This run uses the ASAP7 PDK with modified .lib files. The gates' delay, capacitance and power values were changed, so the results differ from those of the original ASAP7. The other PDK files (.lef, .gds, wire RC) are unchanged.

--- src/rtl/grayscale.sv ---
// RGB-to-luminance front end: pops packed RGB pixels, computes floor((R+G+B)/3)
// through a two-stage stall-able pipe, pushes gray pixels and flags frame ends.
//
// Per-slot state (S1 and S2 each) | meaning
//   EMPTY (v=0)                   | slot holds a bubble
//   HOLD  (v=1, adv=0)            | slot holds a pixel, pipe stalled by gray_full
//   MOVE  (v=1, adv=1)            | slot holds a pixel that shifts on this edge
module grayscale #(
    parameter int IMG_WIDTH  = 540,
    parameter int IMG_HEIGHT = 720
) (
    input  logic        clock,
    input  logic        reset,
    output logic        rgb_rd_en,
    input  logic        rgb_empty,
    input  logic [23:0] rgb_dout,
    output logic        gray_wr_en,
    input  logic        gray_full,
    output logic [7:0]  gray_din,
    output logic        done
);

    localparam logic [19:0] LAST_PIX = 20'(IMG_WIDTH * IMG_HEIGHT - 1);

    logic        v1_q, v1_d;
    logic [9:0]  sum1_q, sum1_d;
    logic        v2_q, v2_d;
    logic [7:0]  q2_q, q2_d;
    logic [19:0] pix_cnt_q, pix_cnt_d;
    logic        done_q, done_d;
    logic        adv;

    // Exact restoring division by 3; the remainder never exceeds 2 and the
    // quotient of any sum up to 765 fits in 8 bits.
    function automatic logic [7:0] div3(input logic [9:0] n);
        logic [1:0] rem;
        logic [2:0] trial;
        logic [7:0] quo;
        rem = 2'd0;
        quo = 8'd0;
        for (int i = 9; i >= 0; i--) begin
            trial = {rem, n[i]};
            if (trial >= 3'd3) begin
                rem = 2'(trial - 3'd3);
                quo = {quo[6:0], 1'b1};
            end else begin
                rem = trial[1:0];
                quo = {quo[6:0], 1'b0};
            end
        end
        return quo;
    endfunction

    always_comb begin
        adv        = ~v2_q | ~gray_full;
        rgb_rd_en  = reset & ~rgb_empty & adv;
        gray_wr_en = reset & v2_q & ~gray_full;

        v1_d      = v1_q;
        sum1_d    = sum1_q;
        v2_d      = v2_q;
        q2_d      = q2_q;
        pix_cnt_d = pix_cnt_q;
        done_d    = 1'b0;

        if (adv) begin
            v2_d = v1_q;
            q2_d = div3(sum1_q);
            v1_d = rgb_rd_en;
            if (rgb_rd_en) begin
                sum1_d = {2'b00, rgb_dout[23:16]} + {2'b00, rgb_dout[15:8]}
                       + {2'b00, rgb_dout[7:0]};
            end
        end

        if (gray_wr_en) begin
            if (pix_cnt_q == LAST_PIX) begin
                pix_cnt_d = 20'd0;
                done_d    = 1'b1;
            end else begin
                pix_cnt_d = pix_cnt_q + 20'd1;
            end
        end
    end

    always_ff @(posedge clock or negedge reset) begin
        if (!reset) begin
            v1_q      <= 1'b0;
            sum1_q    <= 10'd0;
            v2_q      <= 1'b0;
            q2_q      <= 8'd0;
            pix_cnt_q <= 20'd0;
            done_q    <= 1'b0;
        end else begin
            v1_q      <= v1_d;
            sum1_q    <= sum1_d;
            v2_q      <= v2_d;
            q2_q      <= q2_d;
            pix_cnt_q <= pix_cnt_d;
            done_q    <= done_d;
        end
    end

    assign gray_din = q2_q;
    assign done     = done_q;

endmodule
--- config.mk ---
export PLATFORM = asap7
export DESIGN_NAME = grayscale
export DESIGN_NICKNAME = d
export VERILOG_FILES = /design/src/rtl/grayscale.sv
export SDC_FILE = /design/constraint.sdc
export NUM_CORES = 1
export LEC_CHECK = 0
export BUFFER_PORTS_ARGS = -buffer_cell BUFx4_ASAP7_75t_R
export CAP_MARGIN = 0
export CORE_AREA = 1 1 12.5 12.7
export CORNER = WC
export CTS_CLUSTER_DIAMETER = 30
export DETAILED_ROUTE_END_ITERATION = 8
export DIE_AREA = 0 0 13.5 13.7
export GPL_TIMING_DRIVEN = 0
export HOLD_SLACK_MARGIN = 2.0
export PLACE_DENSITY_LB_ADDON = 0.25
export SYNTH_ARGS = -nofsm -noshare
export SYNTH_HDL_FRONTEND = slang
export SYNTH_SLANG_ARGS = --single-unit
export WC_NLDM_LIB_FILES = /design/modified/asap7sc7p5t_AO_RVT_SS_nldm_211120.lib /design/modified/asap7sc7p5t_INVBUF_RVT_SS_nldm_220122.lib /design/modified/asap7sc7p5t_OA_RVT_SS_nldm_211120.lib /design/modified/asap7sc7p5t_SIMPLE_RVT_SS_nldm_211120.lib /design/modified/asap7sc7p5t_SEQ_RVT_SS_nldm_220123.lib
--- constraint.sdc ---
# times in ps, capacitances in fF
create_clock -name clock -period 555 [get_ports clock]
set_input_delay 27.75 -clock clock [delete_from_list [all_inputs] [get_ports clock]]
set_output_delay 27.75 -clock clock [all_outputs]
set_load 3 [all_outputs]
--- asap7_excerpts/config.mk ---
# Excerpt of asap7/config.mk
# A value set with ?= is a default, which the design's own settings replace.
export DONT_USE_CELLS          = *x1p*_ASAP7* *xp*_ASAP7*
export DONT_USE_CELLS          += SDF* ICG*
export PLACE_DENSITY ?= 0.60
export MIN_ROUTING_LAYER       ?= M2
export MIN_CLK_ROUTING_LAYER   ?= M4
export MAX_ROUTING_LAYER       ?= M7
--- asap7_excerpts/tech.lef ---
# Excerpt of asap7/lef/asap7_tech_1x_201209.lef
LAYER M2
  TYPE ROUTING ;
  DIRECTION HORIZONTAL ;
  WIDTH 0.018 ;
  PITCH 0.045 0.036 ;
END M2
LAYER M3
  TYPE ROUTING ;
  DIRECTION VERTICAL ;
  PITCH 0.036 ;
  WIDTH 0.018 ;
END M3
LAYER M4
  TYPE ROUTING ;
  DIRECTION HORIZONTAL ;
  PITCH 0.048 ;
  WIDTH 0.024 ;
END M4
LAYER M5
  TYPE ROUTING ;
  DIRECTION VERTICAL ;
  PITCH 0.048 ;
  WIDTH 0.024 ;
END M5
LAYER M6
  TYPE ROUTING ;
  DIRECTION HORIZONTAL ;
  PITCH 0.064 ;
  WIDTH 0.032 ;
END M6
LAYER M7
  TYPE ROUTING ;
  DIRECTION VERTICAL ;
  PITCH 0.064 ;
  WIDTH 0.032 ;
  TYPE ROUTING ;
  DIRECTION VERTICAL ;
END M7
# Excerpt of asap7/lef/asap7sc7p5t_28_R_1x_220121a.lef
SITE asap7sc7p5t
  CLASS CORE ;
  SIZE 0.054 BY 0.270 ;
END asap7sc7p5t
--- asap7_excerpts/setRC.tcl ---
# Excerpt of asap7/setRC.tcl
# kohm/um and fF/um, for estimates until the routed wires are extracted.
set_layer_rc -layer M2 -resistance 4.62311E-02 -capacitance 1.84542E-01
set_layer_rc -layer M3 -resistance 3.63251E-02 -capacitance 1.53955E-01
set_layer_rc -layer M4 -resistance 2.03083E-02 -capacitance 1.89434E-01
set_layer_rc -layer M5 -resistance 1.93005E-02 -capacitance 1.71593E-01
set_layer_rc -layer M6 -resistance 1.18619E-02 -capacitance 1.76146E-01
set_layer_rc -layer M7 -resistance 1.25311E-02 -capacitance 1.47030E-01
set_wire_rc -signal -resistance 3.23151E-02 -capacitance 1.73323E-01
set_wire_rc -clock -resistance 5.13971E-02 -capacitance 1.44549E-01
--- asap7_excerpts/modified/cells.lib ---
/* modified .lib: these are not the original PDK's values */
/* An excerpt, not the whole library; the values are the modified ones that the flow read. Cells:
   for some kinds of gate, the type with the most instances after synthesis of run 1. It also covers
   part of the worst setup path after layout of run 1. Some of that path's arcs have their delay
   table, with only the index points near the path's slews and loads. Of an arc's conditions, only
   those that set its delay on the path are kept. Further tables are examples, with their first few
   index points only. All files have the units and conditions of the first. Everything else is left
   out. */
/* /design/modified/asap7sc7p5t_AO_RVT_SS_nldm_211120.lib (modified) */
library (asap7sc7p5t_AO_RVT_SS_nldm_211120) {
  delay_model : table_lookup;
  capacitive_load_unit (1,ff);
  leakage_power_unit : "1pW";
  time_unit : "1ps";
  voltage_unit : "1V";
  nom_voltage : 0.63;
  lu_table_template (delay_template_7x7_x1) {
    variable_1 : input_net_transition;
    variable_2 : total_output_net_capacitance;
  }
  cell (AO21x1_ASAP7_75t_R) {
    area : 0.08748;
    leakage_power () {
      value : 2457.18;
    }
    pin (Y) {
      direction : output;
      function : "(A1 * A2) + (B)";
      timing () {
        related_pin : "A1";
        timing_sense : positive_unate;
        timing_type : combinational;
        cell_rise (delay_template_7x7_x1) {
          index_1 ("5, 10");
          index_2 ("0.72, 1.44, 2.88");
          values ( \
            "16.6807, 20.2302, 26.7698", \
            "17.5343, 21.0859, 27.6246" \
          );
        }
      }
    }
    pin (A1) {
      direction : input;
      capacitance : 0.545376;
    }
    pin (A2) {
      direction : input;
      capacitance : 0.559947;
    }
    pin (B) {
      direction : input;
      capacitance : 0.560889;
    }
  }
}
/* /design/modified/asap7sc7p5t_INVBUF_RVT_SS_nldm_220122.lib (modified) */
library (asap7sc7p5t_INVBUF_RVT_SS_nldm_211120) {
  lu_table_template (delay_template_7x7_x1) {
    variable_1 : input_net_transition;
    variable_2 : total_output_net_capacitance;
  }
  cell (BUFx2_ASAP7_75t_R) {
    area : 0.0729;
    leakage_power () {
      value : 3300.33;
    }
    pin (Y) {
      direction : output;
      function : "A";
    }
    pin (A) {
      direction : input;
      capacitance : 0.46598;
    }
  }
  cell (BUFx3_ASAP7_75t_R) {
    area : 0.08748;
    pin (Y) {
      direction : output;
      function : "A";
      timing () {
        related_pin : "A";
        timing_sense : positive_unate;
        timing_type : combinational;
        cell_fall (delay_template_7x7_x1) {
          index_1 ("5, 10, 20, 40");
          index_2 ("1.44, 2.88, 5.76, 11.52");
          values ( \
            "23.3301, 26.4968, 31.8205, 41.1921", \
            "24.8461, 28.0294, 33.3313, 42.7241", \
            "28.2812, 31.4677, 36.7826, 46.1832", \
            "34.8168, 37.9791, 43.314, 52.7108" \
          );
        }
      }
    }
    pin (A) {
      direction : input;
      capacitance : 0.54069;
    }
  }
  cell (INVx1_ASAP7_75t_R) {
    area : 0.04374;
    leakage_power () {
      value : 643.514;
    }
    pin (Y) {
      direction : output;
      function : "!A";
      timing () {
        related_pin : "A";
        timing_sense : negative_unate;
        timing_type : combinational;
        cell_rise (delay_template_7x7_x1) {
          index_1 ("5, 10, 20");
          index_2 ("0.72, 1.44, 2.88");
          values ( \
            "6.35906, 9.35891, 15.2824", \
            "7.49152, 10.5121, 16.4423", \
            "9.7344, 12.8184, 18.762" \
          );
        }
      }
    }
    pin (A) {
      direction : input;
      capacitance : 0.497739;
    }
  }
}
/* /design/modified/asap7sc7p5t_OA_RVT_SS_nldm_211120.lib (modified) */
library (asap7sc7p5t_OA_RVT_SS_nldm_211120) {
  lu_table_template (delay_template_7x7_x1) {
    variable_1 : input_net_transition;
    variable_2 : total_output_net_capacitance;
  }
  cell (OA21x2_ASAP7_75t_R) {
    area : 0.10206;
    leakage_power () {
      value : 4691.88;
    }
    pin (Y) {
      direction : output;
      function : "(A1 * B) + (A2 * B)";
      timing () {
        related_pin : "A1";
        timing_sense : positive_unate;
        timing_type : combinational;
        cell_rise (delay_template_7x7_x1) {
          index_1 ("5, 10");
          index_2 ("1.44, 2.88");
          values ( \
            "25.9697, 30.9596", \
            "27.2864, 32.2832" \
          );
        }
      }
    }
    pin (A1) {
      direction : input;
      capacitance : 0.513005;
    }
    pin (A2) {
      direction : input;
      capacitance : 0.542924;
    }
    pin (B) {
      direction : input;
      capacitance : 0.531608;
    }
  }
}
/* /design/modified/asap7sc7p5t_SIMPLE_RVT_SS_nldm_211120.lib (modified) */
library (asap7sc7p5t_SIMPLE_RVT_SS_nldm_211120) {
  lu_table_template (delay_template_7x7_x1) {
    variable_1 : input_net_transition;
    variable_2 : total_output_net_capacitance;
  }
  power_lut_template (power_template_7x7_x1) {
    variable_1 : input_transition_time;
    variable_2 : total_output_net_capacitance;
  }
  cell (AND3x1_ASAP7_75t_R) {
    area : 0.08748;
    leakage_power () {
      value : 1447.49;
    }
    pin (Y) {
      direction : output;
      function : "(A * B * C)";
      timing () {
        related_pin : "A";
        timing_sense : positive_unate;
        timing_type : combinational;
        cell_rise (delay_template_7x7_x1) {
          index_1 ("5, 10, 20");
          index_2 ("0.72, 1.44");
          values ( \
            "21.0359, 24.8627", \
            "21.83, 25.6342", \
            "23.6501, 27.4655" \
          );
        }
      }
    }
    pin (A) {
      direction : input;
      capacitance : 0.488315;
    }
    pin (B) {
      direction : input;
      capacitance : 0.454908;
    }
    pin (C) {
      direction : input;
      capacitance : 0.454205;
    }
  }
  cell (FAx1_ASAP7_75t_R) {
    area : 0.20412;
    leakage_power () {
      value : 4426.07;
    }
    pin (CON) {
      direction : output;
      function : "(!A * !B) + (!A * !CI) + (!B * !CI)";
      timing () {
        related_pin : "A";
        timing_sense : negative_unate;
        timing_type : combinational;
        cell_rise (delay_template_7x7_x1) {
          index_1 ("5, 10, 20");
          index_2 ("0.72, 1.44, 2.88");
          values ( \
            "19.7364, 26.0503, 38.5719", \
            "20.8893, 27.2224, 39.7741", \
            "22.9257, 29.2813, 41.8212" \
          );
        }
      }
      internal_power () {
        related_pin : "CI";
        when : "(!A * B)";
        rise_power (power_template_7x7_x1) {
          index_1 ("5, 10, 20");
          index_2 ("0.72, 1.44, 2.88");
          values ( \
            "0.147628, 0.148154, 0.148846", \
            "0.146728, 0.147636, 0.148501", \
            "0.144442, 0.145573, 0.146951" \
          );
        }
      }
    }
    pin (SN) {
      direction : output;
      function : "(A * B * !CI) + (A * !B * CI) + (!A * B * CI) + (!A * !B * !CI)";
    }
    pin (A) {
      direction : input;
      capacitance : 1.95045;
    }
    pin (B) {
      direction : input;
      capacitance : 2.13413;
    }
    pin (CI) {
      direction : input;
      capacitance : 1.61948;
    }
  }
  cell (NAND2x1_ASAP7_75t_R) {
    area : 0.08748;
    leakage_power () {
      value : 1009.7;
    }
    pin (Y) {
      direction : output;
      function : "(!A) + (!B)";
      timing () {
        related_pin : "A";
        timing_sense : negative_unate;
        timing_type : combinational;
        cell_rise (delay_template_7x7_x1) {
          index_1 ("5, 10, 20");
          index_2 ("0.72, 1.44");
          values ( \
            "12.6808, 16.7017", \
            "14.0737, 18.1291", \
            "17.0706, 21.1015" \
          );
        }
      }
    }
    pin (A) {
      direction : input;
      capacitance : 0.934148;
    }
    pin (B) {
      direction : input;
      capacitance : 0.933688;
    }
  }
  cell (NOR2x1_ASAP7_75t_R) {
    area : 0.08748;
    leakage_power () {
      value : 1298.43;
    }
    pin (Y) {
      direction : output;
      function : "(!A * !B)";
      timing () {
        related_pin : "A";
        timing_sense : negative_unate;
        timing_type : combinational;
        cell_rise (delay_template_7x7_x1) {
          index_1 ("5, 10");
          index_2 ("0.72, 1.44");
          values ( \
            "10.0402, 13.3883", \
            "11.2153, 14.5882" \
          );
        }
      }
    }
    pin (A) {
      direction : input;
      capacitance : 0.799174;
    }
    pin (B) {
      direction : input;
      capacitance : 0.812306;
    }
  }
  cell (OR2x2_ASAP7_75t_R) {
    area : 0.08748;
    pin (Y) {
      direction : output;
      function : "(A) + (B)";
      timing () {
        related_pin : "B";
        timing_sense : positive_unate;
        timing_type : combinational;
        cell_fall (delay_template_7x7_x1) {
          index_1 ("20, 40, 80");
          index_2 ("1.44, 2.88, 5.76");
          values ( \
            "34.1395, 38.7457, 46.3237", \
            "39.6319, 44.2016, 51.7395", \
            "48.3396, 53.1139, 60.899" \
          );
        }
      }
    }
    pin (A) {
      direction : input;
      capacitance : 0.430461;
    }
    pin (B) {
      direction : input;
      capacitance : 0.443007;
    }
  }
  cell (OR3x1_ASAP7_75t_R) {
    area : 0.08748;
    leakage_power () {
      value : 1466.12;
    }
    pin (Y) {
      direction : output;
      function : "(A) + (B) + (C)";
      timing () {
        related_pin : "C";
        timing_sense : positive_unate;
        timing_type : combinational;
        cell_fall (delay_template_7x7_x1) {
          index_1 ("20, 40");
          index_2 ("0.72, 1.44, 2.88");
          values ( \
            "40.735, 45.5935, 53.5385", \
            "43.9661, 48.8188, 56.7367" \
          );
        }
      }
      internal_power () {
        related_pin : "C";
        rise_power (power_template_7x7_x1) {
          index_1 ("5, 10");
          index_2 ("0.72, 1.44");
          values ( \
            "0.0905602, 0.0938084", \
            "0.0887501, 0.0919993" \
          );
        }
      }
    }
    pin (A) {
      direction : input;
      capacitance : 0.499753;
    }
    pin (B) {
      direction : input;
      capacitance : 0.464922;
    }
    pin (C) {
      direction : input;
      capacitance : 0.465396;
    }
  }
  cell (OR5x1_ASAP7_75t_R) {
    area : 0.11664;
    pin (Y) {
      direction : output;
      function : "(A) + (B) + (C) + (D) + (E)";
      timing () {
        related_pin : "E";
        timing_sense : positive_unate;
        timing_type : combinational;
        cell_fall (delay_template_7x7_x1) {
          index_1 ("40, 80");
          index_2 ("1.44, 2.88, 5.76");
          values ( \
            "73.8094, 83.6705, 99.5535", \
            "78.3407, 88.161, 104.074" \
          );
        }
      }
    }
    pin (A) {
      direction : input;
      capacitance : 0.439583;
    }
    pin (B) {
      direction : input;
      capacitance : 0.395612;
    }
    pin (C) {
      direction : input;
      capacitance : 0.394207;
    }
    pin (D) {
      direction : input;
      capacitance : 0.395371;
    }
    pin (E) {
      direction : input;
      capacitance : 0.42922;
    }
  }
  cell (TIEHIx1_ASAP7_75t_R) {
    area : 0.04374;
    leakage_power () {
      value : 2.06519;
    }
    pin (H) {
      direction : output;
      function : "1";
    }
  }
  cell (XNOR2x2_ASAP7_75t_R) {
    area : 0.16038;
    leakage_power () {
      value : 4034.35;
    }
    pin (Y) {
      direction : output;
      function : "(A * B) + (!A * !B)";
    }
    pin (A) {
      direction : input;
      capacitance : 0.730775;
    }
    pin (B) {
      direction : input;
      capacitance : 0.695621;
    }
  }
  cell (XOR2x2_ASAP7_75t_R) {
    area : 0.16038;
    pin (Y) {
      direction : output;
      function : "(A * !B) + (!A * B)";
      timing () {
        related_pin : "B";
        timing_sense : negative_unate;
        timing_type : combinational;
        when : "A";
        cell_rise (delay_template_7x7_x1) {
          index_1 ("10, 20, 40");
          index_2 ("1.44, 2.88");
          values ( \
            "49.2642, 55.1825", \
            "52.7588, 58.6821", \
            "59.334, 65.2409" \
          );
        }
      }
    }
    pin (A) {
      direction : input;
      capacitance : 0.686277;
    }
    pin (B) {
      direction : input;
      capacitance : 0.729936;
    }
  }
}
/* /design/modified/asap7sc7p5t_SEQ_RVT_SS_nldm_220123.lib (modified) */
library (asap7sc7p5t_SEQ_RVT_SS_nldm_220123) {
  lu_table_template (delay_template_7x7) {
    variable_1 : input_net_transition;
    variable_2 : total_output_net_capacitance;
  }
  power_lut_template (passive_power_template_7x1) {
    variable_1 : input_transition_time;
  }
  cell (DFFASRHQNx1_ASAP7_75t_R) {
    area : 0.37908;
    leakage_power () {
      value : 3884.26;
    }
    pin (QN) {
      direction : output;
      function : "IQN";
      timing () {
        related_pin : "CLK";
        timing_sense : non_unate;
        timing_type : rising_edge;
        cell_fall (delay_template_7x7) {
          index_1 ("10, 20, 40");
          index_2 ("0.72, 1.44, 2.88, 5.76");
          values ( \
            "75.6032, 84.2275, 97.29, 116.183", \
            "79.0087, 87.6113, 100.678, 119.58", \
            "85.3616, 93.9633, 107.039, 125.928" \
          );
        }
      }
    }
    pin (CLK) {
      direction : input;
      capacitance : 0.399263;
      internal_power () {
        when : "(!D * !RESETN * !SETN * !QN)";
        rise_power (passive_power_template_7x1) {
          index_1 ("5, 10, 20");
          values ( \
            "0.18255, 0.181199, 0.179057" \
          );
        }
      }
    }
    pin (D) {
      direction : input;
      capacitance : 0.485586;
    }
    pin (RESETN) {
      direction : input;
      capacitance : 0.647703;
    }
    pin (SETN) {
      direction : input;
      capacitance : 0.944297;
    }
    ff (IQN,IQNN) {
      clear : "!SETN";
      clocked_on : "CLK";
      next_state : "!D";
      preset : "!RESETN";
    }
  }
}
(results with the modified .lib)
Word-level counts from Yosys, hierarchy flattened

Cells that the tools add are included.

Shift operators: 0
Mux-type cells: 28
Bitwise operators: 8
$lt $le $gt $ge: 9
Multiply operators: 0
$add $sub $neg: 11
Divide/modulo/power cells: 0
Reduce and logical (&&, ||, !) cells: 1
Equality and inequality tests: 1

Operators with widths:

| cell                                                   | count |
|---|---|
| two-way mux 2 bit                                      | 16 |
| >= comparator 3 x 2 -> 1 bit (second input constant)   | 8 |
| adder 20 x 1 -> 20 bit (second input constant)         | 1 |
| equality test 20 x 19 -> 1 bit (second input constant) | 1 |
| two-way mux 20 bit                                     | 1 |
| subtractor 2 bit (second input constant)               | 8 |
| adder 9 x 8 -> 10 bit                                  | 1 |
| two-way mux 1 bit                                      | 10 |
| adder 8 x 8 -> 9 bit                                   | 1 |
| AND 1 bit                                              | 4 |
| two-way mux 4 bit                                      | 1 |
| inverter 1 bit                                         | 3 |
| >= comparator 2 bit (second input constant)            | 1 |
| AND reduction 2 bit                                    | 1 |
| OR 1 bit                                               | 1 |

Memories kept: 0
Input port bits: 28
Bits in latches: 0
ROM bits: 0
Bits in registers: 41
Memory bits (writable): 0
Output and inout bits: 11

Longest topological paths before layout

Gate-level depths: netlist of run 1.

Depth after elaboration: 26
Depth in mapped cells: 16

Worst setup path before layout of run 1

OpenSTA, ideal clock, no wires.

Path kind: reg2reg
From: register pix_cnt_q[0]
To: register pix_cnt_q[19]
Setup slack: 34.0 ps
Buffers on the path: 1
Data required time: 523.6 ps
Arrival: 489.6 ps
Stages on the path, launching flop included: 9
Cells stage by stage: DFFASRHQNx1 > OR5x1 > OR5x1 > OR2x2 > BUFx3 > OR3x1 > OR2x2 > OR3x1 > XOR2x2

Longest elaborated chain between the ends: 2

RTL lines:

| element                                                                  | RTL line | text |
|---|---|---|
| from (decl)                                                              | 29       | `logic [19:0] pix_cnt_q, pix_cnt_d;` |
| from (signal assigned)                                                   | 99       | `pix_cnt_q <= pix_cnt_d;` |
| adder 20 x 1 -> 20 bit or equality test 20 x 19 -> 1 bit (tied branches) | 81, 77   |  |
| two-way mux 20 bit (*)                                                   | 77       | `if (pix_cnt_q == LAST_PIX) begin` |

Mark *: on every way between the ends. The rest lies on a longest branch, timed or not.
A chain may end at the register's enable or synchronous reset.

Worst setup path after layout of run 1

From: register v2_q
To: register pix_cnt_q[19]

Longest elaborated chain between the ends: 2

RTL lines:

| element                 | RTL line | text |
|---|---|---|
| from (decl)             | 27       | `logic v2_q, v2_d;` |
| from (signal assigned)  | 97       | `v2_q <= v2_d;` |
| AND 1 bit (2 in series) | 57       | `gray_wr_en = reset & v2_q & ~gray_full;` |

Every way passes these cells.

The excerpt's cells in the synthesized netlist of run 1

Instances and area:

| cell                          | count | total area (um^2) |
|---|---|---|
| INVx1                         | 51    | 2.231 |
| DFFASRHQNx1                   | 41    | 15.542 |
| OR3x1                         | 26    | 2.274 |
| NAND2x1                       | 25    | 2.187 |
| AND3x1                        | 21    | 1.837 |
| OA21x2                        | 14    | 1.429 |
| FAx1                          | 13    | 2.654 |
| BUFx2                         | 13    | 0.948 |
| AO21x1                        | 11    | 0.962 |
| OR2x2                         | 10    | 0.875 |
| XNOR2x2                       | 8     | 1.283 |
| XOR2x2                        | 8     | 1.283 |
| NOR2x1                        | 7     | 0.612 |
| OR5x1                         | 4     | 0.467 |
| BUFx3                         | 1     | 0.087 |
| TIEHIx1                       | 1     | 0.044 |
| types not in the excerpt (18) | 84    | 10.191 |
| all cells                     | 338   | 44.906 |

Slew, load and delay along the final worst setup path of run 1

Loads are pin plus wire capacitance. Wire resistance can move a delay away from a plain table lookup.

Path kind: reg2reg
Launch clock arrival: 75.6 ps

Arcs:

| cell        | pins      | edge in and out | input wire delay (ps) | input slew (ps) | fanout | output load (fF) | arc delay (ps) |
|---|---|---|---|---|---|---|---|
| DFFASRHQNx1 | CLK -> QN | rise -> fall    | 0.0                   | 34.2            | 3      | 1.89             | 96.1 |
| OR5x1       | E -> Y    | fall -> fall    | 0.2                   | 46.4            | 5      | 3.05             | 85.2 |
| OR5x1       | E -> Y    | fall -> fall    | 0.1                   | 45.3            | 5      | 3.15             | 85.5 |
| OR2x2       | B -> Y    | fall -> fall    | 0.6                   | 46.7            | 1      | 0.57             | 38.3 |
| BUFx3       | A -> Y    | fall -> fall    | 0.0                   | 12.2            | 6      | 5.10             | 32.6 |
| OR3x1       | C -> Y    | fall -> fall    | 0.6                   | 23.7            | 3      | 2.05             | 49.5 |
| OR2x2       | B -> Y    | fall -> fall    | 0.1                   | 29.4            | 4      | 2.86             | 41.1 |
| OR3x1       | C -> Y    | fall -> fall    | 0.4                   | 22.6            | 2      | 1.43             | 45.9 |
| XOR2x2      | B -> Y    | fall -> rise    | 0.2                   | 23.6            | 1      | 0.56             | 50.3 |

Arrival: 602.4 ps
Data required time: 607.4 ps
Setup slack: 5.0 ps

(results with the modified .lib)
==> qor.yml, run 1 <==
placed_design:
  place_area_sq_um: 53.0
  port_buffers: 38
  hpwl_microns: 622
  dp_slack_ps: -44.4
  place.gp.congestion: 0.565
  dp_cells: 502
die:
  start_util_pct: 33.8
  die_h_microns: 13.7
  design.die.area_sq_um: 185
  core_area_sq_um: 133
  fp-row-count: 43
  dieWidth_microns: 13.5
  io_pins: 39
route:
  drc: 0
  first_iter_violations: 64
  first_pass_iters: 4
  wire_per_inst_microns: 1.58
  vias: 3254
  ant_nets: 0
  wl_m2_microns: 324
  wl_m3_microns: 415
  viasPerCell: 6.28
  wirelength_microns: 820
  dr_wl_m4_microns: 62
setup_path:
  critPathKind: "reg2reg"
  critPathLaunchType: "flip-flop"
  cp-end-kind: "flip-flop"
  cp_max_fo: 6
  worstPathRequired_ps: 607
  cp.arrival_ps: 602
finish:
  synthToLayoutAreaGrowth_pct: 21.3
  antenna_cells: 0
  nNetsFinal: 472
  fillCellCount: 688
  utilization_pct: 41.0
  finalInstanceArea_sq_um: 54.5
  regArea_sq_um: 15.5
  multi_input_area_sq_um: 26.1
  finish.cell_count_without_fillers: 518
  drive_above_1_share_pct: 33.8
global_route:
  grt_max_degree: 42
  grt.overflow.total: 0
  grt_pass1_vias: 3147
  grt_pass1_wl_microns: 1390
  track_usage_pct: 5.62
logic_synthesis:
  synth_cells: 338
  yosys_warnings: 1
  synth_top_area_cell: "DFFASRHQNx1"
  yosys-top-cells-count: "51 x INVx1, 41 x DFFASRHQNx1, 26 x OR3x1"
  yosysMostFrequentCell: "INVx1"
  ys_ff_latch: 41
  syn_area_per_cell_sq_um: 0.133
  yosysTopAreaCellShare_pct: 34.6
  ys_seq_area_share_pct: 34.6
  async_reset_ff_share_pct: 100
  dominantRegCellSynth: "DFFASRHQNx1"
  synth_cell_types: 34
  synth_top_cells_by_area: "DFFASRHQNx1 35%, FAx1 5.9%, OR3x1 5.1%"
  syn_area_sq_um: 44.9
timing:
  fmax_mhz: 1820
  max_slew_margin_pct: 23.4
  hold_ws_ps: 5.43
  setup_violations: 0
  tightestPinTransition_ps: 245
  skew_ps: 5.11
  hold_viol: 0
  final-max-slew-violation-count: 0
  setup_ws_ps: 4.96
  finalCritPeriodShare_pct: 99.1
  post-route-min-period_ps: 550
power:
  cellLeakagePower_nw: 664
  p_per_area_nw_per_um2: 6730
  irDropWorstVdd_mv: 1.58
min_path:
  hold_class: "in2reg"
run:
  maxCapViolCount: 0
clocking:
  clk_pin_slew_ps: 34
  cts_resized: 0
  clock_latency_ps: 77
  htree_levels: 2
  clock-root-buffer: "BUFx4"
  cts_buffer_depth: 2
  cts_buffers: 5
  cts_tree: "done"
  cts.sinks: 41
status:
  status: "complete, no violations"
## metal layers
metal  track usage, %  vias to the layer above  part of all wire [%]
M7                  0                        -                     0
M6                  0                        0                     0
M5               1.52                        0                   2.1
M4               1.92                       16                   7.6
M3               11.6                      130                    51
M2               12.3                     1835                    40
M1                  -                     1273                     -
## cells in the final DEF, fill, tap and decap left out
cell / instances
AOI21x1: 7
OA21x2: 14
OA211x2: 11
AO22x1: 1
BUFx4: 43
NOR2x1: 7
AO32x1: 2
INVx6: 1
AOI211x1: 4
AO21x1: 11
OA22x2: 2
FAx1: 13
OAI21x1: 10
AO31x2: 3
BUFx3: 6
XOR2x2: 8
OA31x2: 2
AO222x2: 1
OAI22x1: 1
MAJx2: 3
NAND2x1: 25
AND5x1: 2
INVx1: 51
INVx3: 2
AND3x1: 21
BUFx2: 16
AND2x2: 16
DFFASRHQNx1: 41
TIEHIx1: 41
XNOR2x2: 8
OR4x1: 9
OR5x1: 4
AO221x1: 2
OR2x2: 10
NAND3x1: 1
OR3x1: 26
AND4x1: 7
## path summary, 6_finish.rpt
check,startpoint,endpoint,slack [ps],cells past startpoint
worst max-delay path,v2_q,pix_cnt_q[19],5,8
worst min-delay path,rgb_empty,v1_q,5,3
worst max register to register,v2_q,pix_cnt_q[19],5,8
worst min register to register,gray_din[5],gray_din[5],70,1
max in group asynchronous,reset,sum1_q[5],450,3
min in group asynchronous,reset,pix_cnt_q[4],53,3
## timing repair
item / CTS / global route
setup buffers: 0 / 5
endpoints found under the hold margin: 44 / 0
setup endpoints to repair: 0 / 1
hold buffers: 3 / 0
## per-stage QoR
| step | power, mW | setup TNS [ps] |
|---|---|---|
| 2_1_floorplan | 0.291 | 0 |
| 3_3_place_gp | 0.327 | -42.7 |
| 3_5_place_dp | 0.328 | -44.4 |
| 4_1_cts | 0.365 | 0 |
| 5_1_grt | 0.383 | -0.0707 |
| 6_report | 0.367 | 0 |
## area by class of cell
| class | instances | area share (%) |
|---|---|---|
| multi-input combinational | 231 | 47.8 |
| sequential | 41 | 28.5 |
| timing repair buffer | 46 | 8.32 |
| tap | 86 | 4.60 |
| inverter | 51 | 4.10 |
| tie | 41 | 3.29 |
| buffer | 14 | 1.90 |
| clock buffer | 5 | 0.937 |
| clock inverter | 3 | 0.482 |
## sequential cells by signal (all words and copies together) (netlist names)
name / count
pix_cnt_q: 20
sum1_q: 10
gray_din: 8
done: 1
v1_q: 1
v2_q: 1
## cell families (layout without fill, tap and decap cells)
group / count (synthesis) / count (layout) / share of synthesized area, %
AND/OR/NAND/NOR: 128 / 128 / 26.0
AO/OA/AOI/OAI: 71 / 71 / 19.5
adder cells (fa/ha/maj): 16 / 16 / 6.79
other: 1 / 41 / 0.0974
XOR/XNOR: 16 / 16 / 5.71
buffers and inverters: 65 / 119 / 7.27
flip-flops: 41 / 41 / 34.6
## worst max-delay path, stage by stage (launching register included)
cell,delay [ps]
DFFASRHQNx1,96
OR5x1,85
OR5x1,85
OR2x2,38
BUFx3,33
OR3x1,49
OR2x2,41
OR3x1,46
XOR2x2,50
## power by group
group	total [mW]	leakage (nW)	switching [mW]	internal, mW
sequential	0.0961	99.5	0.0171	0.0789
clock	0.0366	18.3	0.0232	0.0134
combinational	0.234	546	0.108	0.125
total	0.367	664	0.148	0.218
No activity file was read; power rests on OpenSTA's default activity.
==> run 2, diff against run 1 <==
--- a/config.mk
+++ b/config.mk
@@ -5,16 +5,17 @@
 export SDC_FILE = /design/constraint.sdc
 export NUM_CORES = 1
 export LEC_CHECK = 0
+export ABC_AREA = 1
 export BUFFER_PORTS_ARGS = -buffer_cell BUFx4_ASAP7_75t_R
 export CAP_MARGIN = 0
-export CORE_AREA = 1 1 12.5 12.7
+export CORE_AREA = 1 1 11.9 12.1
 export CORNER = WC
 export CTS_CLUSTER_DIAMETER = 30
 export DETAILED_ROUTE_END_ITERATION = 8
-export DIE_AREA = 0 0 13.5 13.7
+export DIE_AREA = 0 0 12.9 13.1
 export GPL_TIMING_DRIVEN = 0
 export HOLD_SLACK_MARGIN = 2.0
-export PLACE_DENSITY_LB_ADDON = 0.25
+export PLACE_DENSITY = 0.5
 export SYNTH_ARGS = -nofsm -noshare
 export SYNTH_HDL_FRONTEND = slang
 export SYNTH_SLANG_ARGS = --single-unit
(results with the modified .lib)
==> run 2 against run 1 <==
Combinational power decreased by 27%. Clock skew is 0.17 ps lower. Count of clock-buffer cells in the layout increased by 1. Wire length down 23%.
==> qor.yml, run 2 <==
logic_synthesis:
  synth_compound_area_share_pct: 16.4  # was 19.5%
  yosysMostFrequentCell: "INVx1"  # unchanged
  synth_cell_types: 35  # was 34
  synth_xor_area_share_pct: 4.43  # was 5.71%
  synth_top_area_cell: "DFFASRHQNx1"  # unchanged
  yosys-top-cells-count: "70 x INVx1, 41 x DFFASRHQNx1, 22 x NOR2x1"  # was 51 x INVx1, 41 x DFFASRHQNx1, 26 x OR3x1
  yosys.area_share.simple_pct: 22.8  # was 26.0%
  synth_comb_area_leader: "simple AND/OR/NAND/NOR gates"  # unchanged
  ys_seq_area_share_pct: 38.7  # was 34.6%
  synth_top_cells_by_area: "DFFASRHQNx1 39%, INVx1 7.6%, FAx1 6.6%"  # was DFFASRHQNx1 35%, FAx1 5.9%, OR3x1 5.1%
  dominantRegCellSynth: "DFFASRHQNx1"  # unchanged
  syn_area_per_cell_sq_um: 0.133  # about the same
  yosys_warnings: 1  # unchanged
  ys_ff_latch: 41  # unchanged
  synth_cells: 301  # was 338
  syn_area_sq_um: 40.1  # was 44.9 sq um
  yosys.area_share.adder_pct: 6.61  # was 6.79%
  async_reset_ff_share_pct: 100  # unchanged
  yosysTopAreaCellShare_pct: 38.7  # was 34.6%
global_route:
  grt_pass1_vias: 2488  # was 3147
  grt_max_degree: 28  # was 42
  track_usage_pct: 4.95  # was 5.62%
  grt_pass1_wl_microns: 1070  # was 1390 microns
  grt.overflow.total: 0  # unchanged
power:
  p_int_uw: 166  # was 218 uW
  p_per_area_nw_per_um2: 5890  # was 6730 nW/um^2
  irDropWorstVdd_mv: 2.41  # was 1.58 mV
  power_frac_comb_pct: 59.1  # was 63.8%
  switching_power_uw: 123  # was 148 uW
  pwr-share-clk_pct: 12.8  # was 10.0%
  seq_power_share_pct: 28.1  # was 26.2%
  power_uw: 290  # was 367 uW
  swShare_pct: 42.4  # was 40.4%
  cellLeakagePower_nw: 600  # was 664 nW
clocking:
  cts_buffer_depth: 2  # unchanged
  clock-root-buffer: "BUFx4"  # unchanged
  htree_levels: 2  # unchanged
  cts_buffers: 5  # unchanged
  cts.sinks: 41  # unchanged
  clock_latency_ps: 75  # was 77 ps
  clk_pin_slew_ps: 30  # was 34 ps
  cts_tree: "done"  # unchanged
  cts_resized: 0  # unchanged
finish:
  regArea_sq_um: 15.5  # unchanged
  nNetsFinal: 433  # was 472
  finish.cell_count_without_fillers: 471  # was 518
  final_cell_mix: "70 x INVx1, 43 x BUFx4, 41 x DFFASRHQNx1, 41 x TIEHIx1, 22 x NOR2x1"  # was 51 x INVx1, 43 x BUFx4, 41 x DFFASRHQNx1, 41 x TIEHIx1, 26 x OR3x1
  layout_commonest_cell: "INVx1"  # unchanged
  regMostFlops: "pix_cnt_q"  # unchanged
  fillCellCount: 662  # was 688
  drive_above_1_share_pct: 30.7  # was 33.8%
  largest_register_ffs: 20  # unchanged
  synthToLayoutAreaGrowth_pct: 22.7  # was 21.3%
  multi_input_area_sq_um: 20.2  # was 26.1 sq um
  antenna_cells: 0  # unchanged
timing:
  hold_ws_ps: 5.20  # was 5.43 ps
  finalCritPeriodShare_pct: 73.0  # was 99.1%
  skew_ps: 4.94  # was 5.11 ps
  tightestPinTransition_ps: 114  # was 245 ps
  rsz0062_at_grt: "no"
  max_slew_margin_pct: 64.5  # was 23.4%
  setup_violations: 0  # unchanged
  final-max-slew-violation-count: 0  # unchanged
  post-route-min-period_ps: 405  # was 550 ps
  fmax_mhz: 2470  # was 1820 MHz
  finalSetupTns_ps: 0  # unchanged
  hold_viol: 0  # unchanged
setup_path:
  critPathKind: "reg2reg"  # unchanged
  reg2reg_from: "sum1_q[9]"  # was v2_q
  r2r-end: "gray_din[0]"  # was pix_cnt_q[19]
  cp.arrival_ps: 457  # was 602 ps
  worstPathRequired_ps: 607  # about the same
  cp_max_fo: 4  # was 6
  reg2regPathDepth: 16  # was 8
  cp-end-kind: "flip-flop"  # unchanged
  regToRegSetupSlack_ps: 150  # was 5 ps
  critPathLaunchType: "flip-flop"  # unchanged
run:
  maxCapViolCount: 0  # unchanged
route:
  first_pass_iters: 2  # was 4
  dr_wl_m4_microns: 42  # was 62 microns
  wl_m3_microns: 314  # was 415 microns
  ant_nets: 0  # unchanged
  first_iter_violations: 64  # unchanged
  wire_per_inst_microns: 1.34  # was 1.58 microns
  drc: 0  # unchanged
  viasPerCell: 5.41  # was 6.28
  wirelength_microns: 630  # was 820 microns
  wl_m2_microns: 250  # was 324 microns
  vias: 2546  # was 3254
min_path:
  hold_class: "in2async"  # was in2reg
placed_design:
  dp_cells: 459  # was 502
  place.gp.congestion: 0.506  # was 0.565
  port_buffers: 38  # unchanged
  hpwl_microns: 504  # was 622 microns
die:
  core_area_sq_um: 117  # was 133 sq um
  dieWidth_microns: 12.9  # was 13.5 microns
  io_pins: 39  # unchanged
  design.die.area_sq_um: 169  # was 185 sq um
  fp-row-count: 40  # was 43
  start_util_pct: 34.2  # was 33.8%
  die_h_microns: 13.1  # was 13.7 microns
status:
  status: "complete, no violations"  # unchanged
run 2: changes by cell type after synthesis, sizes merged, moves of 8 or more:
cell / before / now
OA211: 11 / 3
NAND2: 25 / 6
BUF: 14 / 6
OR2: 10 / 0
OR3: 26 / 1
NOR2: 7 / 31
NOR3: 0 / 8
AOI21: 7 / 17
INV: 51 / 83
OR4: 9 / 0
run 2: logic make-up after synthesis:
family	count (synthesis)
AO/OA/AOI/OAI	59
buffers and inverters	89
AND/OR/NAND/NOR	87
flip-flops	41
adder cells (fa/ha/maj)	13
other	1
XOR/XNOR	11
run 2: how the worst max path moves through the flow:
stage                      from          end  slack, ps
floorplan           rgb_dout[9]    sum1_q[8]        127
detailed placement  rgb_dout[9]    sum1_q[8]         76
CTS                   sum1_q[9]  gray_din[0]        145
global route          sum1_q[9]  gray_din[0]        130
global placement    rgb_dout[9]    sum1_q[8]         78
finish                sum1_q[9]  gray_din[0]        150
run 2: cell type report:
cell class / instances / area share, %
flip-flops and latches: 41 / 31.6
well taps: 80 / 4.74
repair buffers: 44 / 8.76
plain buffers: 6 / 1.07
clock buffers: 6 / 1.45
multi-input cells: 170 / 41.0
tie cells: 41 / 3.64
inverters: 83 / 7.82
run 2: worst max-delay path, stage by stage (launching register included):
cell,delay (ps)
DFFASRHQNx1,116
INVx2,20
NOR2x2,14
NOR2x2,13
NOR2x2,14
NOR3x1,27
INVx2,11
AOI21x1,26
NOR2x1,20
AOI21x1,19
INVx2,11
AO21x1,26
NOR2x2,13
OAI21x1,13
NAND2x1,20
AOI21x1,12
INVx2,6
run 2: timing repair:
| item | CTS | global route |
|---|---|---|
| hold buffers | 6 | 0 |
| setup buffers | 0 | 0 |
| endpoints found under the hold margin | 46 | 0 |
run 2: metrics by stage:
step,utilization (%),setup slack (ps),area (sq um)
after floorplan,-,127,41.9
after global routing,42.0,130,49.3
after CTS,42.0,145,49.3
final,42.0,150,49.3
after global placement,41.0,77.8,48.1
after detailed placement,41.0,75.9,48.1
run 2: metal layers:
layer	GRT usage (%)	share of wire, %	up-vias
M1	-	-	1040
M3	10.2	50	77
M4	1.99	6.7	18
M7	0	0	-
M2	10.3	40	1411
M5	1.76	3.5	0
M6	0	0	0
run 2: power by group through the flow:
stage               Sequential (mW)  Clock, mW  Combinational (mW)
floorplan                    0.0818          0               0.145
global placement             0.0827          0               0.171
detailed placement           0.0831          0               0.172
CTS                          0.0817     0.0383               0.174
global route                 0.0827     0.0404               0.182
finish                       0.0815     0.0371               0.171
